[src/rtl/alu_rr_arbiter_pkg.sv]
// -----------------------------------------------------------------------------
// alu_rr_arbiter_pkg
//   Shared definitions for the round-robin ALU arbiter and its picker.
//   Contents:
//     NREQ           number of requesters sharing the ALU (4)
//     state_t        arbiter FSM encodings (IDLE/START/WAIT/RESP)
//     onehot_to_idx  one-hot grant vector -> 2-bit requester index
//     idx_to_onehot  2-bit requester index -> one-hot grant vector
// -----------------------------------------------------------------------------
package alu_rr_arbiter_pkg;

  localparam int NREQ = 4;

  typedef enum logic [1:0] {
    ST_IDLE  = 2'd0,
    ST_START = 2'd1,
    ST_WAIT  = 2'd2,
    ST_RESP  = 2'd3
  } state_t;

  // Returns the index of the set bit. The grant vector is one-hot by
  // construction, so if several bits were ever set the highest one wins.
  function automatic logic [1:0] onehot_to_idx(input logic [NREQ-1:0] oh);
    logic [1:0] idx;
    idx = 2'd0;
    for (int i = 0; i < NREQ; i++) begin
      if (oh[i]) idx = 2'(i);
    end
    return idx;
  endfunction

  function automatic logic [NREQ-1:0] idx_to_onehot(input logic [1:0] idx);
    return NREQ'(1) << idx;
  endfunction

endpackage

[src/rtl/alu_rr_arbiter_rr_pick4.sv]
// -----------------------------------------------------------------------------
// rr_pick4
//   Combinational 4-way round-robin picker. Searches the request vector
//   starting just after the previous winner and wrapping around, so the
//   previous winner has the lowest priority.
//   Ports:
//     i_req  [3:0]  active requests
//     i_last [1:0]  index of the previous winner
//     o_any         at least one request is active
//     o_idx  [1:0]  index of the selected requester (0 when o_any is low)
// -----------------------------------------------------------------------------
module rr_pick4
  import alu_rr_arbiter_pkg::*;
(
  input  logic [NREQ-1:0] i_req,
  input  logic [1:0]      i_last,
  output logic            o_any,
  output logic [1:0]      o_idx
);

  logic [1:0] w_cand;

  // Walk the candidates from farthest (the previous winner itself, k=NREQ)
  // to nearest (last+1); the last hit written is the highest priority one.
  always_comb begin
    o_any  = |i_req;
    o_idx  = 2'd0;
    w_cand = 2'd0;
    for (int k = NREQ; k >= 1; k--) begin
      w_cand = i_last + 2'(k);
      if (i_req[w_cand]) o_idx = w_cand;
    end
  end

endmodule

[src/rtl/alu_rr_arbiter.sv]
// -----------------------------------------------------------------------------
// alu_rr_arbiter
//   Round-robin arbiter sharing one 32-bit ALU among 4 requesters. It drives
//   the select lines of the operand/opcode mux bank, launches the ALU with a
//   one-cycle start pulse, waits for the ALU's done and returns a one-cycle
//   done pulse (with err when the ALU never answered) to the granted
//   requester.
//
//   Optional feature macro: ALU_ARB_LOCK_EN
//     defined   -> adds i_lock[3:0]; a requester holding lock and req in the
//                  response cycle keeps the round-robin pointer on itself and
//                  is granted again next (back-to-back dependent ops).
//     undefined -> no lock port; the pointer always advances.
//
//   Parameters:
//     TIMEOUT  cycles allowed in WAIT without i_alu_done (2..255)
//     TW       width of the timeout counter; must hold TIMEOUT
//
//   Ports:
//     i_clk        clock, all state changes on posedge
//     i_rst        synchronous active-high reset; aborts an op silently
//     i_req[3:0]   request per requester, held until its done pulse
//     i_alu_done   ALU result valid; only looked at in START and WAIT
//     i_lock[3:0]  (ALU_ARB_LOCK_EN only) keep grant on current winner
//     o_gnt[3:0]   one-hot grant, 0 when idle
//     o_sel1       mux select MSB = granted index[1]
//     o_sel0       mux select LSB = granted index[0]
//     o_alu_start  one-cycle ALU launch pulse
//     o_done[3:0]  one-hot one-cycle completion pulse
//     o_err        one-cycle pulse alongside o_done when the op timed out
//     o_dbg_state  current FSM state, for observation only
//
//   Handshake: a requester raises i_req and holds it until it sees its bit
//   of o_done; the arbiter raises o_alu_start for exactly one cycle and then
//   treats the first i_alu_done seen in START or WAIT as completion. The
//   completion pulse appears the cycle after RESP, together with gnt=0.
//   Timing (best case): req sampled at cycle 0 -> gnt/alu_start at 1 ->
//   done at 3, giving at most one op every 3 cycles.
// -----------------------------------------------------------------------------
module alu_rr_arbiter
  import alu_rr_arbiter_pkg::*;
#(
  parameter int TIMEOUT = 16,
  parameter int TW      = 8
)(
  input  logic            i_clk,
  input  logic            i_rst,
  input  logic [NREQ-1:0] i_req,
  input  logic            i_alu_done,
`ifdef ALU_ARB_LOCK_EN
  input  logic [NREQ-1:0] i_lock,
`endif
  output logic [NREQ-1:0] o_gnt,
  output logic            o_sel1,
  output logic            o_sel0,
  output logic            o_alu_start,
  output logic [NREQ-1:0] o_done,
  output logic            o_err,
  output state_t          o_dbg_state
);

  localparam logic [TW-1:0] TCNT_LAST = TW'(TIMEOUT - 1);

  // ---------------------------------------------------------------------------
  // Registers
  // ---------------------------------------------------------------------------
  state_t          r_state;
  logic [NREQ-1:0] r_gnt;
  logic [1:0]      r_sel;
  logic            r_start;
  logic [NREQ-1:0] r_done;
  logic            r_err;
  logic [TW-1:0]   r_tcnt;
  logic [1:0]      r_last;
  logic            r_timed_out;

  // ---------------------------------------------------------------------------
  // Combinational signals
  // ---------------------------------------------------------------------------
  state_t          w_state_nxt;
  logic [NREQ-1:0] w_gnt_nxt;
  logic [1:0]      w_sel_nxt;
  logic            w_start_nxt;
  logic [NREQ-1:0] w_done_nxt;
  logic            w_err_nxt;
  logic [TW-1:0]   w_tcnt_nxt;
  logic [1:0]      w_last_nxt;
  logic            w_timed_out_nxt;

  logic            w_any;
  logic [1:0]      w_pick_idx;
  logic [1:0]      w_cur_idx;
  logic            w_tcnt_exp;
  logic            w_hold_ptr;

  rr_pick4 u_pick (
    .i_req  (i_req),
    .i_last (r_last),
    .o_any  (w_any),
    .o_idx  (w_pick_idx)
  );

  assign w_cur_idx  = onehot_to_idx(r_gnt);
  assign w_tcnt_exp = (r_tcnt == TCNT_LAST);

`ifdef ALU_ARB_LOCK_EN
  // A locked, still-requesting winner keeps the pointer where it was, so the
  // picker lands on the same requester again in IDLE.
  assign w_hold_ptr = i_lock[w_cur_idx] & i_req[w_cur_idx];
`else
  assign w_hold_ptr = 1'b0;
`endif

  // ---------------------------------------------------------------------------
  // FSM process 1: state register
  // ---------------------------------------------------------------------------
  always_ff @(posedge i_clk) begin
    if (i_rst) begin
      r_state <= ST_IDLE;
    end else begin
      r_state <= w_state_nxt;
    end
  end

  // ---------------------------------------------------------------------------
  // FSM process 2: next-state logic
  // ---------------------------------------------------------------------------
  always_comb begin
    w_state_nxt = r_state;
    case (r_state)
      ST_IDLE:  if (w_any) w_state_nxt = ST_START;
      ST_START: w_state_nxt = i_alu_done ? ST_RESP : ST_WAIT;
      // alu_done wins over expiry when both happen in the same cycle.
      ST_WAIT:  if (i_alu_done || w_tcnt_exp) w_state_nxt = ST_RESP;
      ST_RESP:  w_state_nxt = ST_IDLE;
      default:  w_state_nxt = ST_IDLE;
    endcase
  end

  // ---------------------------------------------------------------------------
  // FSM process 3: output / datapath next values
  // All outputs are registered, so this block computes what they become on
  // the edge that leaves the current state.
  // ---------------------------------------------------------------------------
  always_comb begin
    w_gnt_nxt       = r_gnt;
    w_sel_nxt       = r_sel;      // select lines hold through IDLE
    w_start_nxt     = 1'b0;
    w_done_nxt      = '0;
    w_err_nxt       = 1'b0;
    w_tcnt_nxt      = r_tcnt;
    w_last_nxt      = r_last;
    w_timed_out_nxt = r_timed_out;
    case (r_state)
      ST_IDLE: begin
        if (w_any) begin
          w_gnt_nxt       = idx_to_onehot(w_pick_idx);
          w_sel_nxt       = w_pick_idx;
          w_start_nxt     = 1'b1;
          w_timed_out_nxt = 1'b0;
        end
      end
      ST_START: begin
        w_tcnt_nxt = '0;
      end
      ST_WAIT: begin
        if (!i_alu_done) begin
          if (w_tcnt_exp) begin
            w_timed_out_nxt = 1'b1;
          end else begin
            w_tcnt_nxt = r_tcnt + TW'(1);
          end
        end
      end
      ST_RESP: begin
        w_done_nxt = r_gnt;
        w_err_nxt  = r_timed_out;
        w_gnt_nxt  = '0;
        if (!w_hold_ptr) w_last_nxt = w_cur_idx;
      end
      default: begin
        w_gnt_nxt = '0;
      end
    endcase
  end

  // ---------------------------------------------------------------------------
  // Output and datapath registers. Reset leaves the pointer on requester 3 so
  // requester 0 is the first winner.
  // ---------------------------------------------------------------------------
  always_ff @(posedge i_clk) begin
    if (i_rst) begin
      r_gnt       <= '0;
      r_sel       <= 2'd0;
      r_start     <= 1'b0;
      r_done      <= '0;
      r_err       <= 1'b0;
      r_tcnt      <= '0;
      r_last      <= 2'd3;
      r_timed_out <= 1'b0;
    end else begin
      r_gnt       <= w_gnt_nxt;
      r_sel       <= w_sel_nxt;
      r_start     <= w_start_nxt;
      r_done      <= w_done_nxt;
      r_err       <= w_err_nxt;
      r_tcnt      <= w_tcnt_nxt;
      r_last      <= w_last_nxt;
      r_timed_out <= w_timed_out_nxt;
    end
  end

  assign o_gnt       = r_gnt;
  assign o_sel1      = r_sel[1];
  assign o_sel0      = r_sel[0];
  assign o_alu_start = r_start;
  assign o_done      = r_done;
  assign o_err       = r_err;
  assign o_dbg_state = r_state;

endmodule

[config.mk]
export PLATFORM = asap7
export DESIGN_NAME = alu_rr_arbiter
export DESIGN_NICKNAME = d
export VERILOG_FILES = /design/src/rtl/alu_rr_arbiter_pkg.sv /design/src/rtl/alu_rr_arbiter_rr_pick4.sv /design/src/rtl/alu_rr_arbiter.sv
export SDC_FILE = /design/constraint.sdc
export NUM_CORES = 1
export LEC_CHECK = 0
export BUFFER_PORTS_ARGS = -buffer_cell BUFx2_ASAP7_75t_R
export CORE_ASPECT_RATIO = 1.4
export CORE_UTILIZATION = 51
export CORNER = BC
export DETAILED_ROUTE_END_ITERATION = 12
export PLACE_DENSITY = 0.76
export SYNTH_ARGS = -nofsm -noshare
export SYNTH_HDL_FRONTEND = slang
export SYNTH_HIERARCHICAL = 1
export SYNTH_MINIMUM_KEEP_SIZE = 0
export SYNTH_SLANG_ARGS = --single-unit
[constraint.sdc]
# times in ps, capacitances in fF
create_clock -name i_clk -period 190 [get_ports i_clk]
set_input_delay 9.5 -clock i_clk [delete_from_list [all_inputs] [get_ports i_clk]]
set_output_delay 9.5 -clock i_clk [all_outputs]
set_load 0.5 [all_outputs]
[asap7_excerpts/config.mk]
# Excerpt of asap7/config.mk
# A value set with ?= is a default, which the design's own settings replace.
export DONT_USE_CELLS          = *x1p*_ASAP7* *xp*_ASAP7*
export DONT_USE_CELLS          += SDF* ICG*
export IO_PLACER_H             ?= M4
export IO_PLACER_V             ?= M5
export MIN_ROUTING_LAYER       ?= M2
export MIN_CLK_ROUTING_LAYER   ?= M4
export MAX_ROUTING_LAYER       ?= M7
[asap7_excerpts/tech.lef]
# Excerpt of asap7/lef/asap7_tech_1x_201209.lef
LAYER M2
  TYPE ROUTING ;
  DIRECTION HORIZONTAL ;
  WIDTH 0.018 ;
  PITCH 0.045 0.036 ;
END M2
LAYER M3
  TYPE ROUTING ;
  DIRECTION VERTICAL ;
  PITCH 0.036 ;
  WIDTH 0.018 ;
END M3
LAYER M4
  TYPE ROUTING ;
  DIRECTION HORIZONTAL ;
  PITCH 0.048 ;
  WIDTH 0.024 ;
END M4
LAYER M5
  TYPE ROUTING ;
  DIRECTION VERTICAL ;
  PITCH 0.048 ;
  WIDTH 0.024 ;
END M5
LAYER M6
  TYPE ROUTING ;
  DIRECTION HORIZONTAL ;
  PITCH 0.064 ;
  WIDTH 0.032 ;
END M6
LAYER M7
  TYPE ROUTING ;
  DIRECTION VERTICAL ;
  PITCH 0.064 ;
  WIDTH 0.032 ;
  TYPE ROUTING ;
  DIRECTION VERTICAL ;
END M7
# Excerpt of asap7/lef/asap7sc7p5t_28_R_1x_220121a.lef
SITE asap7sc7p5t
  CLASS CORE ;
  SIZE 0.054 BY 0.270 ;
END asap7sc7p5t
[asap7_excerpts/setRC.tcl]
# Excerpt of asap7/setRC.tcl
# Resistance in kohm and capacitance in fF, per um of wire. Final timing uses extracted values instead.
set_layer_rc -layer M2 -resistance 4.62311E-02 -capacitance 1.84542E-01
set_layer_rc -layer M3 -resistance 3.63251E-02 -capacitance 1.53955E-01
set_layer_rc -layer M4 -resistance 2.03083E-02 -capacitance 1.89434E-01
set_layer_rc -layer M5 -resistance 1.93005E-02 -capacitance 1.71593E-01
set_layer_rc -layer M6 -resistance 1.18619E-02 -capacitance 1.76146E-01
set_layer_rc -layer M7 -resistance 1.25311E-02 -capacitance 1.47030E-01
set_wire_rc -signal -resistance 3.23151E-02 -capacitance 1.73323E-01
set_wire_rc -clock -resistance 5.13971E-02 -capacitance 1.44549E-01
[asap7_excerpts/cells.lib]
/* Parts of the Liberty data used for synthesis and timing (excerpt, values as in the source). It
   holds, for a selection of cell families, the type with the most instances after synthesis of the
   first run. Some cells of the worst setup path after synthesis of the first run are included.
   Delay tables are given for some arcs of that path. Further tables are examples, with their first
   few index points only. Units and nominal conditions, the same in each file, are given once.
   Everything else is left out. */
/* asap7/lib/NLDM/asap7sc7p5t_INVBUF_RVT_FF_nldm_220122.lib.gz */
library (asap7sc7p5t_INVBUF_RVT_FF_nldm_211120) {
  delay_model : table_lookup;
  capacitive_load_unit (1,ff);
  leakage_power_unit : "1pW";
  time_unit : "1ps";
  voltage_unit : "1V";
  nom_temperature : 0;
  nom_voltage : 0.77;
  operating_conditions (PVT_0P77V_0C) {
    process : 1;
    temperature : 0;
    voltage : 0.77;
  }
  lu_table_template (delay_template_7x7_x1) {
    variable_1 : input_net_transition;
    variable_2 : total_output_net_capacitance;
  }
  power_lut_template (power_template_7x7_x1) {
    variable_1 : input_transition_time;
    variable_2 : total_output_net_capacitance;
  }
  cell (INVx1_ASAP7_75t_R) {
    area : 0.04374;
    leakage_power () {
      value : 32.6162;
    }
    pin (Y) {
      direction : output;
      function : "!A";
      max_capacitance : 46.08;
      timing () {
        related_pin : "A";
        timing_sense : negative_unate;
        timing_type : combinational;
        cell_rise (delay_template_7x7_x1) {
          index_1 ("5, 10, 20, 40, 80, 160, 320");
          index_2 ("0.72, 1.44, 2.88, 5.76, 11.52, 23.04, 46.08");
          values ( \
            "5.14806, 7.10554, 10.9386, 18.4988, 33.611, 63.8098, 124.057", \
            "6.61307, 8.77241, 12.5882, 20.1878, 35.2695, 65.3812, 125.717", \
            "8.68634, 11.5546, 16.0743, 23.6779, 38.7117, 68.7532, 129.057", \
            "11.5826, 15.3862, 21.4407, 30.6086, 45.8807, 76.0423, 136.01", \
            "15.5679, 20.7902, 28.861, 41.2033, 59.6935, 89.9615, 149.886", \
            "21.3729, 28.3053, 39.0587, 55.8996, 80.5968, 117.616, 178.899", \
            "30.1036, 39.2435, 53.6985, 75.924, 109.691, 159.007, 233.942" \
          );
        }
      }
      internal_power () {
        related_pin : "A";
        rise_power (power_template_7x7_x1) {
          index_1 ("5, 10");
          index_2 ("0.72, 1.44, 2.88");
          values ( \
            "0.156114, 0.160783, 0.164614", \
            "0.150311, 0.153121, 0.155965" \
          );
        }
      }
    }
    pin (A) {
      direction : input;
      capacitance : 0.683716;
    }
  }
}
/* asap7/lib/NLDM/asap7sc7p5t_SIMPLE_RVT_FF_nldm_211120.lib.gz */
library (asap7sc7p5t_SIMPLE_RVT_FF_nldm_250407) {
  lu_table_template (delay_template_7x7) {
    variable_1 : input_net_transition;
    variable_2 : total_output_net_capacitance;
  }
  cell (AND3x1_ASAP7_75t_R) {
    area : 0.08748;
    cell_leakage_power : 64.4823;
    leakage_power () {
      value : 64.4823;
    }
    pin (Y) {
      direction : output;
      function : "(A * B * C)";
      max_capacitance : 46.08;
      timing () {
        related_pin : "A";
        timing_sense : positive_unate;
        timing_type : combinational;
        cell_rise (delay_template_7x7) {
          index_1 ("5, 10, 20, 40, 80, 160, 320");
          index_2 ("0.72, 1.44, 2.88, 5.76, 11.52, 23.04, 46.08");
          values ( \
            "16.0344, 18.6404, 23.0903, 31.0843, 46.3355, 76.5464, 136.823", \
            "17.3127, 19.9042, 24.3472, 32.3537, 47.6155, 77.8285, 138.107", \
            "19.8466, 22.4517, 26.9087, 34.9106, 50.1874, 80.3965, 140.697", \
            "23.2598, 25.891, 30.4629, 38.6268, 53.9673, 84.1819, 144.492", \
            "28.0943, 30.7526, 35.2763, 43.4149, 58.9087, 89.3045, 149.595", \
            "34.8629, 37.6854, 42.2992, 50.426, 65.7889, 96.2693, 156.899", \
            "44.3464, 47.5245, 52.4611, 60.7998, 76.2058, 106.644, 167.15" \
          );
        }
      }
    }
    pin (A) {
      direction : input;
      capacitance : 0.653322;
    }
    pin (B) {
      direction : input;
      capacitance : 0.612447;
    }
    pin (C) {
      direction : input;
      capacitance : 0.645417;
    }
  }
  cell (NOR2x1_ASAP7_75t_R) {
    area : 0.08748;
    cell_leakage_power : 45.8729;
    leakage_power () {
      value : 45.8729;
    }
    pin (Y) {
      direction : output;
      function : "(!A * !B)";
      max_capacitance : 46.08;
    }
    pin (A) {
      direction : input;
      capacitance : 1.08944;
    }
    pin (B) {
      direction : input;
      capacitance : 1.10419;
    }
  }
}
/* asap7/lib/NLDM/asap7sc7p5t_SEQ_RVT_FF_nldm_220123.lib */
library (asap7sc7p5t_SEQ_RVT_FF_nldm_220123) {
  lu_table_template (delay_template_7x7) {
    variable_1 : input_net_transition;
    variable_2 : total_output_net_capacitance;
  }
  power_lut_template (passive_power_template_7x1) {
    variable_1 : input_transition_time;
  }
  cell (DFFHQNx1_ASAP7_75t_R) {
    area : 0.2916;
    leakage_power () {
      value : 150.698;
    }
    pin (QN) {
      direction : output;
      function : "IQN";
      max_capacitance : 46.08;
      timing () {
        related_pin : "CLK";
        timing_sense : non_unate;
        timing_type : rising_edge;
        cell_rise (delay_template_7x7) {
          index_1 ("5, 10, 20, 40, 80, 160, 320");
          index_2 ("0.72, 1.44, 2.88, 5.76, 11.52, 23.04, 46.08");
          values ( \
            "33.7549, 37.0862, 42.5329, 51.6495, 67.6078, 98.0141, 158.312", \
            "35.3278, 38.6193, 44.0722, 53.2093, 69.1807, 99.5755, 159.863", \
            "37.8917, 41.225, 46.6707, 55.7888, 71.7458, 102.15, 162.447", \
            "41.5975, 44.9369, 50.3807, 59.4977, 75.4545, 105.863, 166.15", \
            "46.4214, 49.7606, 55.2055, 64.3239, 80.2705, 110.691, 170.977", \
            "52.6827, 56.0193, 61.4665, 70.5944, 86.5556, 116.977, 177.287", \
            "60.1412, 63.481, 68.9239, 78.0464, 94.0076, 124.42, 184.711" \
          );
        }
      }
    }
    pin (CLK) {
      direction : input;
      capacitance : 0.52201;
      internal_power () {
        when : "(!D * !QN)";
        fall_power (passive_power_template_7x1) {
          index_1 ("5, 10");
          values ( \
            "0.729938, 0.724046" \
          );
        }
      }
    }
    pin (D) {
      direction : input;
      capacitance : 0.62135;
    }
    ff (IQN,IQNN) {
      clocked_on : "CLK";
      next_state : "!D";
    }
  }
}
# Word level (Yosys, flattened, before mapping)
# Cells that the tools add are included.
[totals]
reg_bits = 25
inputBits = 7
[op_classes]
add_sub_neg = 4
magnitude_cmp = 4
eq_ne = 9
shift = 1
muxes = 29
bitwise_logic = 2
reduce_logical = 13
[op_table]
columns = ["cell", "count"]
rows = [
  ["2-bit 2-to-1 mux", 8],
  ["8-bit 2-to-1 mux", 2],
  ["8-bit case mux with 2 select lines", 1],
  ["2-bit by 3-bit < comparator with 1-bit output (second input constant)", 4],
  ["1-bit 2-to-1 mux", 10],
  ["8-bit by 1-bit adder with 8-bit output (second input constant)", 1],
  ["1-bit binary-select mux with 2-bit select", 4],
  ["8-bit by 4-bit equality test with 1-bit output (second input constant)", 1],
  ["2-bit != test (second input constant)", 4],
  ["2-bit case mux with 4 select lines", 1],
  ["4-bit case mux with 2 select lines", 1],
  ["2-bit AND reduction", 3],
  ["2-bit nonzero test", 3],
  ["2-bit adder (second input constant)", 2],
  ["2-bit equality test (second input constant)", 2],
  ["4-bit 2-to-1 mux", 1],
  ["4-bit AND reduction", 1],
  ["2-bit OR reduction", 2],
  ["4-bit OR reduction", 1],
  ["1-bit by 2-bit left shift with 4-bit output (first input constant)", 1],
  ["3-bit AND reduction", 1],
  ["2-bit by 1-bit adder with 2-bit output (second input constant)", 1],
  ["2-bit by 1-bit equality test with 1-bit output (second input constant)", 1],
  ["2-bit logical NOT", 1],
  ["4 further kinds", 5],
]

# Logic depth before layout (Yosys ltp)
# Gate-level depths: netlist of the first run.
[depth]
depth_word = 9
mapped_depth = 8

# Hierarchy
# The synthesis of the first run kept the hierarchy.
[by_module_without_submodules]
columns = ["module", "n_inst", "cells_each", "area_each_um2", "seq_area_each_um2"]
rows = [
  ["alu_rr_arbiter", 1, 144, 17.831, 7.290],
  ["rr_pick4", 1, 16, 1.312, 0.000],
]

# Least setup slack after synthesis of the first run
# Ideal clock, no wire load.
[synth_path]
kind = "register to register"
startpoint = "reg r_last[1]"
endpoint = "reg r_gnt[2] (netlist: o_gnt[2])"
setup_time_ps = 15.1
arrival_ps = 171.1
required_time_ps = 174.9
slack_ps = 3.9
stages_incl_launch_ff = 9
path_buffers = 0
synth_period_minus_slack_ps = 186.1
cell_sequence = "DFFHQNx1 INVx1 AND2x2 AO21x1 AO32x1 AO21x1 INVx1 AND3x1 OA21x2"
[synth_via]
elab_chain_cells = 9
[synth_lines]
columns = ["element", "line_no", "source"]
rows = [
  ["start, declared", "alu_rr_arbiter.sv:74", "logic [1:0] r_last;"],
  ["start signal, assigned", "alu_rr_arbiter.sv:208", "r_last <= w_last_nxt;"],
  ["2-bit adder or 1-bit binary-select mux with 2-bit select (tied branches)", "alu_rr_arbiter_rr_pick4.sv:30, alu_rr_arbiter_rr_pick4.sv:31", ""],
  ["1-bit binary-select mux with 2-bit select or 1-bit 2-to-1 mux (tied branches)", "alu_rr_arbiter_rr_pick4.sv:31", "if (i_req[w_cand]) o_idx = w_cand;"],
  ["1-bit 2-to-1 mux (implied by the code) or 2-bit 2-to-1 mux (tied branches)", "alu_rr_arbiter_rr_pick4.sv:31", ""],
  ["2-bit 2-to-1 mux (2 in series)", "alu_rr_arbiter_rr_pick4.sv:31", ""],
  ["2-bit 2-to-1 mux (*)", "alu_rr_arbiter_rr_pick4.sv:31", ""],
  ["via w_pick_idx[0]", "alu_rr_arbiter.sv:91", "logic [1:0] w_pick_idx;"],
  ["1-bit by 2-bit left shift with 4-bit output (*)", "alu_rr_arbiter_pkg.sv:33", "return NREQ'(1) << idx;"],
  ["4-bit 2-to-1 mux (*)", "alu_rr_arbiter.sv:156", "if (w_any) begin"],
  ["4-bit case mux with 2 select lines (*)", "alu_rr_arbiter.sv:154", "case (r_state)"],
  ["end signal, assigned", "alu_rr_arbiter.sv:202", "r_gnt <= w_gnt_nxt;"],
  ["end, declared", "alu_rr_arbiter.sv:68", "logic [NREQ-1:0] r_gnt;"],
]
# Mark *: on every way through the listed nets, which the timed path passes. The rest lies on a longest branch. The select of a mux whose other input is x is not followed.
# A chain may end at the register's enable or synchronous reset.

# Worst setup path in the final report of the first run
[layout_path]
startpoint = "reg r_last[1]"
endpoint = "reg r_gnt[0] (netlist: o_gnt[0])"
# The elaborated chain is that of the path after synthesis.

# Cells and area after synthesis of the first run, for the excerpt's cell types
[synth_cell_usage]
columns = ["cell", "count", "total_area_um2"]
rows = [
  ["INVx1", 32, 1.400],
  ["DFFHQNx1", 25, 7.290],
  ["AND3x1", 11, 0.962],
  ["NOR2x1", 11, 0.962],
  ["other types (26)", 81, 8.529],
  ["total", 160, 19.144],
]

# Cell delays on the worst setup path before layout of the first run
# Ideal clock, no wire load.
[synth_path_start]
kind = "register to register"
launch_clock_arrival_ps = 0.0
[synth_arcs]
columns = ["cell", "pins", "edges", "in_slew_ps", "output_load_fF", "arc_delay_ps"]
rows = [
  ["DFFHQNx1", "CLK to QN", "rise to rise", 0.0, 1.91, 37.3],
  ["INVx1", "A to Y", "rise to fall", 20.1, 3.06, 14.8],
  ["AND2x2", "A to Y", "fall to fall", 19.0, 0.63, 18.2],
  ["AO21x1", "B to Y", "fall to fall", 5.6, 0.49, 14.4],
  ["AO32x1", "B1 to Y", "fall to fall", 6.1, 0.63, 20.4],
  ["AO21x1", "B to Y", "fall to fall", 8.4, 1.99, 19.4],
  ["INVx1", "A to Y", "fall to rise", 13.1, 2.39, 12.3],
  ["AND3x1", "A to Y", "rise to rise", 17.2, 0.61, 18.7],
  ["OA21x2", "A1 to Y", "rise to rise", 8.9, 0.62, 15.5],
]
[synth_capture]
arrival_ps = 171.1
required_time_ps = 174.9
slack_ps = 3.9

==> flow_summary_export.csv, run 1 <==
group,metric,value,unit
clock_network,cts_buffers,3,
layout,antenna_cells,0,
floorplanning,core_region_area,36.0,sq um
detailed_routing,routed-wl-m4,29,um
clock_network,cts-htree-levels,1,
setup_path,setup.worst_path.start_class,"flip-flop",
synth,average_footprint_of_a_synthesized_cell,0.120,sq um
detailed_routing,detail_route.iter0.violations,55,
timing,timing.final.setup_violations,0,
layout,final_common_cell,"INVx1_ASAP7_75t_R",
detailed_routing,drt-pass1-iter-count,4,
pwr,total_power,425,uW
grt,gr-usage-all-layers,0.0641,
synth,ys_top_cells_by_area,"DFFHQNx1_ASAP7_75t_R 38%, INVx1_ASAP7_75t_R 7.3%, AND3x1_ASAP7_75t_R 5.0%",
synth,simple_gate_portion_of_the_synthesized_area,0.292,
floorplanning,initial_core_util,0.532,
clock_network,clk_transition_reported_paths,32,ps
clock_network,cts.root.buffer_cell,"BUFx2_ASAP7_75t_R",
clock_network,quantity_of_gates_resized_following_cts,0,
worst_hold_path,min_path_type,"primary input to flip-flop",
pwr,power_per_cell_area,18500,mW/mm^2
detailed_routing,ant_nets,0,
timing,clock_skew,3.51,ps
grt,first_global_vias,1400,
placed_design,routabilityCongestion,0.493,
timing,drv_slew,0,
setup_path,crit_chain,"INVx1 > AND2x2 > AO21x1 > AO32x1 > AO21x1 > BUFx3 > OR3x1 > AOI21x1",
clock_network,clock_path_buffers,2,
detailed_routing,routedWlPerCell,1.40,um
synth,post_synthesis_instance_area,19.1,sq um
layout,synthToLayoutAreaGrowth,19.7,%
setup_path,max_stage_delay,43,ps
detailed_routing,avgViaCountPerCell,6.06,
run_status,run_status,"complete, no violations",
timing,rsz0062_at_grt,"no",
floorplanning,die_height,9.25,um
synth,netlist-cell-type-count,30,
synth,synth.yosys.warnings,33,
setup_path,endpoint_kind,"flip-flop",
synth,synthXorXnorAreaFrac,0,
placed_design,number_of_buffers_added_on_ports,20,
timing,final.period_utilization,0.961,
placed_design,detailed_place_hpwl,270,um
timing,slew_headroom,0.778,
synth,synth_largest_type_area_fraction,0.381,
synth,post-synth-top-area-cell,"DFFHQNx1_ASAP7_75t_R",
floorplanning,boundaryPins,21,
timing,min_period,183,ps
floorplanning,design.die.area,66.4,sq um
layout,drive_gt1_frac,0.351,
layout,commonest_non_fill_non_tap_cells_in_the_layout,"32 x INVx1_ASAP7_75t_R, 25 x DFFHQNx1_ASAP7_75t_R, 24 x BUFx2_ASAP7_75t_R",
setup_path,critical_path.most_common_cell,"AO21x1_ASAP7_75t_R",
flow_run,drv_cap,0,
setup_path,cp_max_fo,3,
timing,setup-tns-final,0,ps
clock_network,clk_latency,36,ps
grt,grt_max_degree,15,
timing,max_freq,5470,MHz
grt,global_route.overflow_total,0,
setup_path,critPathSlowestCell,"DFFHQNx1_ASAP7_75t_R",
detailed_routing,remaining_drc_errors,0,
setup_path,critPathRequiredTime,216,ps
synth,yosys_register_bits,25,
floorplanning,die_w,7.18,um
pwr,static_leakage,13.7,nW
synth,synth_fa_ha_area_frac,0,
detailed_routing,detailroute.wirelength.m3,185,um
synth,syn-num-nets,167,
synth,synth_compound_area_frac,0.228,
layout,num-nets-final,196,
setup_path,cp_data_arrival_time,208,ps
detailed_routing,routed_wirelength,336,um
floorplanning,placementRows,26,
detailed_routing,vias,1454,
synth,seq_area_frac_synth,0.381,
clock_network,clkSinkCount,25,
timing,report.final.hold_viol_count,0,
synth,netlist_instances,160,
synth,main_combinational_cell_family_by_area_after_synthesis,"simple AND/OR/NAND/NOR gates",
detailed_routing,wl_m2,114,um
grt,grt_pass1_wl,570,um
pwr,vdd.ir_drop.worst,8.22,mV
timing,timing_worst_slew_pin_value,71.1,ps
clock_network,cts_tree,"built",
setup_path,critical_path_start_end_classification,"flip-flop to flip-flop",
## cells by family (layout without fill, tap and decap cells)
logic type      count (synthesis)  in the layout
flops                          25             25
simple gates                   59             59
compound gates                 38             38
buf+inv                        38             66
## per-stage QoR
stage	cell area, sq um	hold WS (ps)	worst slack (ps)	cells	utilization
5_1_grt	22.9	2.16	1.98	240	0.636
2_1_floorplan	19.1	22.0	3.87	160	-
6_report	22.9	4.10	7.35	240	0.636
3_5_place_dp	22.3	33.5	4.64	234	0.619
3_3_place_gp	22.3	33.6	9.28	234	0.619
4_1_cts	22.8	2.45	5.08	239	0.634
## routing by layer
metal,global-route usage,up-vias,share of wire
M3,0.147,68,0.55
M2,0.124,773,0.34
M4,0.0204,11,0.086
M7,0,-,0
M6,0,0,0
M5,0.0154,0,0.021
M1,-,602,-
## critical path, delay by kind of cell, from the launching register on
| kind | cells | cell delay [ps] |
|---|---|---|
| and+or+nand+nor | 2 | 39 |
| AOI/OAI and AO/OA | 4 | 63 |
| buffers and inverters | 2 | 26 |
| DFF | 1 | 43 |
## flip-flops by register name (all words and copies together) (netlist names)
register,flops
r_timed_out,1
o_done,4
o_gnt,4
r_last,2
o_dbg_state,2
r_sel,2
o_err,1
r_tcnt,8
o_alu_start,1
## final cells by class
| cell class | instances | area (sq um) |
|---|---|---|
| Multi-Input combinational cell | 97 | 9.97 |
| Clock buffer | 4 | 0.452 |
| Inverter | 33 | 1.46 |
| Sequential cell | 25 | 7.29 |
| Fill cell | 199 | 13.1 |
| Timing Repair Buffer | 29 | 2.23 |
| Tap cell | 52 | 1.52 |
## cells in the mapped netlist, drive strengths merged
cell and instances:
AO21 7, DFFHQN 25, OR5 1, OA21 8, AND4 3, AND3 11, OR4 5, AND2 4
AO22 1, AOI21 6, NOR3 2, AOI221 1, OR2 3, OA211 8, OAI21 1, OR3 12
AO32 2, NAND2 7, AO221 4, NOR2 11, INV 33, BUF 5
## path summary, 6_finish.rpt
kind                    end  slack [ps]  cells past startpoint  startpoint
setup / recovery   o_gnt[0]           7                      8   r_last[1]
hold / removal     o_gnt[1]           4                      3       i_rst
setup reg to reg   o_gnt[0]           7                      8   r_last[1]
hold reg to reg   o_done[2]          39                      1    o_gnt[2]
## power by group
part	internal [mW]	switching, mW	total [mW]
logic	0.0428	0.0474	0.0902
clock network	0.0574	0.0603	0.118
registers	0.210	0.00630	0.217
## what timing repair did
action,4_1_cts,5_1_grt
hold endpoints to repair,3,0
setup buffers,0,1
hold buffers,1,0
setup endpoints to repair,0,2
(Power assumes the default switching activity.)
==> run 2, diff against run 1 <==
Settings changed: CELL_PAD_IN_SITES_DETAIL_PLACEMENT from default to 0, CELL_PAD_IN_SITES_GLOBAL_PLACEMENT from default to 1, CORE_UTILIZATION 51 to 40, SYNTH_HIERARCHICAL 1 to default, SYNTH_MINIMUM_KEEP_SIZE 0 to default.
==> flow_summary_export.csv, run 2 <==
group,metric,value,unit
clock_network,clkSinkCount,25,
setup_path,worstReg2RegStart,"r_tcnt[1]",
floorplanning,die_w,7.85,um
detailed_routing,wl_m2,125,um
detailed_routing,avgViaCountPerCell,6.10,
grt,gr-usage-all-layers,0.0597,
setup_path,rrSetupSlack,20,ps
placed_design,number_of_buffers_added_on_ports,20,
floorplanning,initial_core_util,0.409,
detailed_routing,routedWlPerCell,1.57,um
placed_design,routabilityCongestion,0.488,
pwr,comb_power_share,0.193,
synth,post-synth-top-count-cell,"INVx1_ASAP7_75t_R",
pwr,power.switching,125,uW
detailed_routing,ant_nets,0,
detailed_routing,vias,1457,
layout,num-nets-final,187,
setup_path,critPathRequiredTime,219,ps
synth,netlist-cell-type-count,32,
synth,simple_gate_portion_of_the_synthesized_area,0.289,
flow_run,drv_cap,0,
clock_network,clk_latency,38,ps
pwr,power_frac_clock,0.334,
timing,timing.final.setup_violations,0,
run_status,run_status,"complete, no violations",
grt,grt_pass1_wl,609,um
placed_design,detailed_place_hpwl,301,um
setup_path,rr_worst_depth,4,
detailed_routing,routed_wirelength,376,um
grt,grt_max_degree,16,
synth,post-synth-top-area-cell,"DFFHQNx1_ASAP7_75t_R",
synth,synth_compound_area_frac,0.238,
pwr,p_seq_frac,0.473,
setup_path,cp_data_arrival_time,200,ps
detailed_routing,drt-pass1-iter-count,2,
layout,finish.cell_count_without_fillers,239,
synth,yosys_register_bits,25,
floorplanning,core_region_area,46.8,sq um
setup_path,cp_max_fo,6,
clock_network,cts_post_setup_buffers_inserted,0,
setup_path,critical_path_start_end_classification,"flip-flop to flip-flop",
timing,rsz0062_at_grt,"no",
grt,global_route.overflow_total,0,
synth,synth.cells.most_frequent,"26 x INVx1_ASAP7_75t_R, 25 x DFFHQNx1_ASAP7_75t_R, 10 x NOR2x1_ASAP7_75t_R, 9 x AND3x1_ASAP7_75t_R, 9 x NAND2x1_ASAP7_75t_R",
setup_path,max_stage_delay,53,ps
detailed_routing,detail_route.iter0.violations,16,
synth,ys_top_cells_by_area,"DFFHQNx1_ASAP7_75t_R 38%, INVx1_ASAP7_75t_R 5.9%, NOR2x1_ASAP7_75t_R 4.6%",
layout,final_common_cell,"INVx1_ASAP7_75t_R",
synth,syn-num-nets,160,
floorplanning,design.die.area,79.9,sq um
worst_hold_path,hold-path-cell-count,3,
placed_design,post_placement_cell_count,235,
setup_path,r2r-end,"r_tcnt[3]",
pwr,vdd.ir_drop.worst,13.9,mV
timing,max_freq,5870,MHz
layout,antenna_cells,0,
timing,drv_slew,0,
setup_path,cp.buffers_inverters,0,
pwr,swShare,0.265,
worst_hold_path,timing.hold.worst_endpoint,"o_alu_start",
clock_network,cts_stage_hold_buffer_count,0,
synth,average_footprint_of_a_synthesized_cell,0.125,sq um
detailed_routing,remaining_drc_errors,0,
setup_path,setup.worst_path.start_class,"flip-flop",
clock_network,cts.root.buffer_cell,"BUFx2_ASAP7_75t_R",
clock_network,cts_buffers,3,
pwr,power_per_cell_area,20400,mW/mm^2
setup_path,critical_path.top_delay_family,"simple AND/OR/NAND/NOR gates",
clock_network,cts_tree,"built",
layout,largest_register_ffs,8,
pwr,total_power,471,uW
setup_path,crit_chain,"OR4x1 > OR3x2 > AO221x1 > AOI221x1",
worst_hold_path,min_path_type,"primary input to flip-flop",
timing,clock_skew,3.52,ps
synth,synth_fa_ha_area_frac,0,
synth,synth_largest_type_area_fraction,0.381,
detailed_routing,detailroute.wirelength.m3,211,um
detailed_routing,routed-wl-m4,31,um
synth,post_synthesis_instance_area,19.1,sq um
pwr,static_leakage,13.5,nW
clock_network,clk_transition_reported_paths,34,ps
floorplanning,die_height,10.2,um
layout,top_register_by_number_of_flip_flops,"r_tcnt",
layout,commonest_non_fill_non_tap_cells_in_the_layout,"26 x INVx1_ASAP7_75t_R, 25 x DFFHQNx1_ASAP7_75t_R, 23 x BUFx2_ASAP7_75t_R",
pwr,p_int,347,uW
layout,synthToLayoutAreaGrowth,20.9,%
floorplanning,boundaryPins,21,
clock_network,cts-htree-levels,1,
layout,drive_gt1_frac,0.341,
setup_path,endpoint_kind,"flip-flop",
synth,synth_async_sr_flop_share,0,
clock_network,quantity_of_gates_resized_following_cts,0,
timing,final.period_utilization,0.896,
synth,synthXorXnorAreaFrac,0,
timing,slew_headroom,0.748,
synth,seq_area_frac_synth,0.381,
synth,synth.yosys.warnings,1,
timing,timing_worst_slew_pin_value,80.7,ps
synth,main_combinational_cell_family_by_area_after_synthesis,"simple AND/OR/NAND/NOR gates",
floorplanning,placementRows,30,
synth,netlist_instances,153,
timing,report.final.hold_viol_count,0,
timing,setup-tns-final,0,ps
clock_network,clock_path_buffers,2,
grt,first_global_vias,1414,
synth,ys_dominant_reg_cell,"DFFHQNx1_ASAP7_75t_R",
worst_hold_path,hold_path.startpoint,"i_rst",
setup_path,critPathSlowestCell,"DFFHQNx1_ASAP7_75t_R",
timing,min_period,170,ps
[run 2: changes by cell type in the layout (fill, tap and decap cells not counted), moves of 3 or more]
cell / change
OR3x1_ASAP7_75t_R: -5
AO32x1_ASAP7_75t_R: +5
INVx1_ASAP7_75t_R: -6
AOI21x1_ASAP7_75t_R: -5
AO221x2_ASAP7_75t_R: -3
[run 2: metrics by stage]
stage | util | instance area, sq um | hold WS [ps] | setup slack [ps]
after floorplan | - | 19.1 | 26.9 | 27.6
after global placement | 0.480 | 22.5 | 36.8 | 26.6
after detailed placement | 0.480 | 22.5 | 36.8 | 23.8
after global routing | 0.494 | 23.1 | 1.45 | 16.5
final | 0.494 | 23.1 | 2.36 | 19.7
after CTS | 0.494 | 23.1 | 0.479 | 21.8
[run 2: cell families (layout without fill, tap and decap cells)]
family | Yosys count | in the layout
flip-flops | 25 | 25
AND/OR/NAND/NOR | 56 | 56
buffers and inverters | 33 | 59
AO/OA/AOI/OAI | 39 | 39
[run 2: worst max path at each step]
stage / startpoint / to / slack, ps / cells past startpoint
2_1_floorplan: r_tcnt[2] / r_tcnt[6] / 28 / 4
3_3_place_gp: r_tcnt[1] / r_tcnt[3] / 27 / 4
3_5_place_dp: r_tcnt[1] / r_tcnt[5] / 24 / 4
4_1_cts: r_tcnt[1] / r_tcnt[3] / 22 / 4
5_1_grt: r_tcnt[1] / r_tcnt[3] / 16 / 4
6_report: r_tcnt[1] / r_tcnt[3] / 20 / 4
[run 2: final cells by class]
type                    count  area (sq um)
clock buffers               4         0.656
fillers                   248          23.7
inverters                  28          1.28
multi-input cells          95          10.1
flip-flops and latches     25          7.29
well taps                  60          1.75
repair buffers             27          2.07
[run 2: worst reg2reg max path: stages (launching register included)]
cell and delay [ps]:
DFFHQNx1_ASAP7_75t_R 53, OR4x1_ASAP7_75t_R 39, OR3x2_ASAP7_75t_R 35, AO221x1_ASAP7_75t_R 24, AOI221x1_ASAP7_75t_R 11
[run 2: routing by layer]
metal / vias up / GRT usage / part of all wire
M6: 0 / 0 / 0
M5: 0 / 0.0141 / 0.019
M7: - / 0 / 0
M1: 591 / - / -
M2: 780 / 0.110 / 0.33
M4: 10 / 0.0188 / 0.082
M3: 76 / 0.143 / 0.56
[run 2: power by group through the flow]
stage | registers (mW) | logic, mW | clock network (mW)
2_1_floorplan | 0.226 | 0.0721 | 0
3_3_place_gp | 0.231 | 0.0905 | 0
5_1_grt | 0.224 | 0.0952 | 0.162
3_5_place_dp | 0.231 | 0.0908 | 0
6_report | 0.223 | 0.0910 | 0.157
4_1_cts | 0.223 | 0.0911 | 0.158
==> run 3, diff against run 2 <==
Settings changed: BUFFER_PORTS_ARGS -buffer_cell BUFx2_ASAP7_75t_R to -buffer_cell BUFx3_ASAP7_75t_R.
==> flow_summary_export.csv, run 3 (synthesized netlist as in run 2, its figures left out) <==
group,metric,value,unit
grt,grt_max_degree,17,
worst_hold_path,hold-path-cell-count,4,
floorplanning,placementRows,30,
placed_design,post_placement_cell_count,232,
layout,largest_register_ffs,8,
layout,area_used_by_multi_input_combinational_logic,10.1,sq um
detailed_routing,drt-pass1-iter-count,2,
placed_design,number_of_buffers_added_on_ports,20,
layout,final_cell_area,23.3,sq um
layout,finish.cell_count_without_fillers,238,
grt,global_route.overflow_total,0,
setup_path,worstReg2RegStart,"r_tcnt[1]",
setup_path,endpoint_kind,"flip-flop",
clock_network,cts-htree-levels,1,
floorplanning,design.die.area,79.9,sq um
timing,timing.final.setup_violations,0,
detailed_routing,avgViaCountPerCell,6.14,
placed_design,detailed_place_hpwl,287,um
layout,fillers,263,
setup_path,rrSetupSlack,20,ps
worst_hold_path,hold_path.startpoint,"i_rst",
worst_hold_path,timing.hold.worst_endpoint,"r_tcnt[2]",
detailed_routing,top_layer,"M5",
layout,area.sequential,7.29,sq um
grt,gr-usage-all-layers,0.0593,
layout,drive_gt1_frac,0.337,
detailed_routing,routed-wl-m4,32,um
setup_path,critPathRequiredTime,220,ps
floorplanning,initial_core_util,0.409,
setup_path,setup.worst_path.start_class,"flip-flop",
layout,final_core_utilization,0.498,
timing,final.period_utilization,0.896,
grt,grt_pass1_wl,599,um
run_status,run_status,"complete, no violations",
clock_network,clk_transition_reported_paths,33,ps
detailed_routing,wl_m2,125,um
detailed_routing,remaining_drc_errors,0,
pwr,static_leakage,13.9,nW
layout,top_register_by_number_of_flip_flops,"r_tcnt",
detailed_routing,detail_route.iter0.violations,37,
layout,commonest_non_fill_non_tap_cells_in_the_layout,"26 x INVx1_ASAP7_75t_R, 25 x DFFHQNx1_ASAP7_75t_R, 24 x BUFx3_ASAP7_75t_R",
detailed_routing,routed_wirelength,370,um
setup_path,cp_max_fo,6,
timing,timing_worst_slew_pin_value,86.2,ps
floorplanning,core_region_area,46.8,sq um
timing,rsz0062_at_grt,"no",
timing,slew_headroom,0.731,
setup_path,critical_path_start_end_classification,"flip-flop to flip-flop",
pwr,vdd.ir_drop.worst,9.15,mV
detailed_routing,routedWlPerCell,1.55,um
clock_network,cts_buffers,3,
clock_network,cts_tree,"built",
setup_path,r2r-end,"r_tcnt[3]",
timing,max_freq,5870,MHz
timing,drv_slew,0,
setup_path,cp_data_arrival_time,200,ps
detailed_routing,vias,1462,
clock_network,clkSinkCount,25,
placed_design,routabilityCongestion,0.498,
detailed_routing,ant_nets,0,
clock_network,cts.root.buffer_cell,"BUFx2_ASAP7_75t_R",
worst_hold_path,min_path_type,"primary input to flip-flop",
floorplanning,boundaryPins,21,
clock_network,clock_path_buffers,2,
timing,setup-tns-final,0,ps
floorplanning,die_w,7.85,um
clock_network,clk_latency,38,ps
layout,antenna_cells,0,
timing,report.final.hold_viol_count,0,
clock_network,cts_post_setup_buffers_inserted,0,
layout,synthToLayoutAreaGrowth,21.8,%
flow_run,drv_cap,0,
placed_design,placed_area,22.5,sq um
pwr,power_per_cell_area,20300,mW/mm^2
timing,clock_skew,3.02,ps
layout,num-nets-final,186,
timing,hold-worst-slack,6.66,ps
setup_path,rr_worst_depth,4,
grt,first_global_vias,1364,
detailed_routing,detailroute.wirelength.m3,207,um
layout,final_common_cell,"INVx1_ASAP7_75t_R",
floorplanning,die_height,10.2,um
timing,min_period,170,ps
run 3: what timing repair did:
action | in CTS | in global routing
endpoints found under the hold margin | 5 | 0
gates resized for setup | 0 | 0
hold buffers | 2 | 0
setup endpoints to repair | 0 | 0
run 3: worst max-delay path by stage:
stage                     startpoint         to  slack, ps  cells after the start
final                      r_tcnt[1]  r_tcnt[3]         20                      4
after global routing       r_tcnt[1]  r_tcnt[3]         16                      4
after CTS                  r_tcnt[1]  r_tcnt[3]         22                      4
after detailed placement   r_tcnt[1]  r_tcnt[3]         24                      4
after global placement     r_tcnt[1]  r_tcnt[3]         26                      4
after floorplan            r_tcnt[2]  r_tcnt[6]         28                      4
run 3: critical path, stage by stage, from the launching register on:
cell                  delay (ps)
DFFHQNx1_ASAP7_75t_R          53
OR4x1_ASAP7_75t_R             39
OR3x2_ASAP7_75t_R             34
AO221x1_ASAP7_75t_R           24
AOI221x1_ASAP7_75t_R          11
run 3: report_power, final:
group          switching [mW]  internal (mW)  total, mW
sequential            0.00922          0.212      0.221
combinational          0.0494         0.0452     0.0946
clock                  0.0657         0.0920      0.158
run 3: layout make-up:
type / instances / share of cell area
Sequential cell: 25 / 0.313
Multi-Input combinational cell: 95 / 0.433
Tap cell: 60 / 0.0750
Inverter: 28 / 0.0550
Clock buffer: 4 / 0.0281
Timing Repair Buffer: 26 / 0.0963
run 3: per-stage QoR:
step	worst slack [ps]	total power [mW]
detailed placement	23.9	0.322
CTS	21.7	0.476
global placement	26.0	0.322
floorplan	27.6	0.298
global route	16.0	0.486
finish	19.7	0.473
run 3: layer usage:
layer	vias to the layer above	GRT usage
M1	589	-
M5	0	0.0157
M2	788	0.111
M6	0	0
M7	-	0
M3	75	0.137
M4	10	0.0204
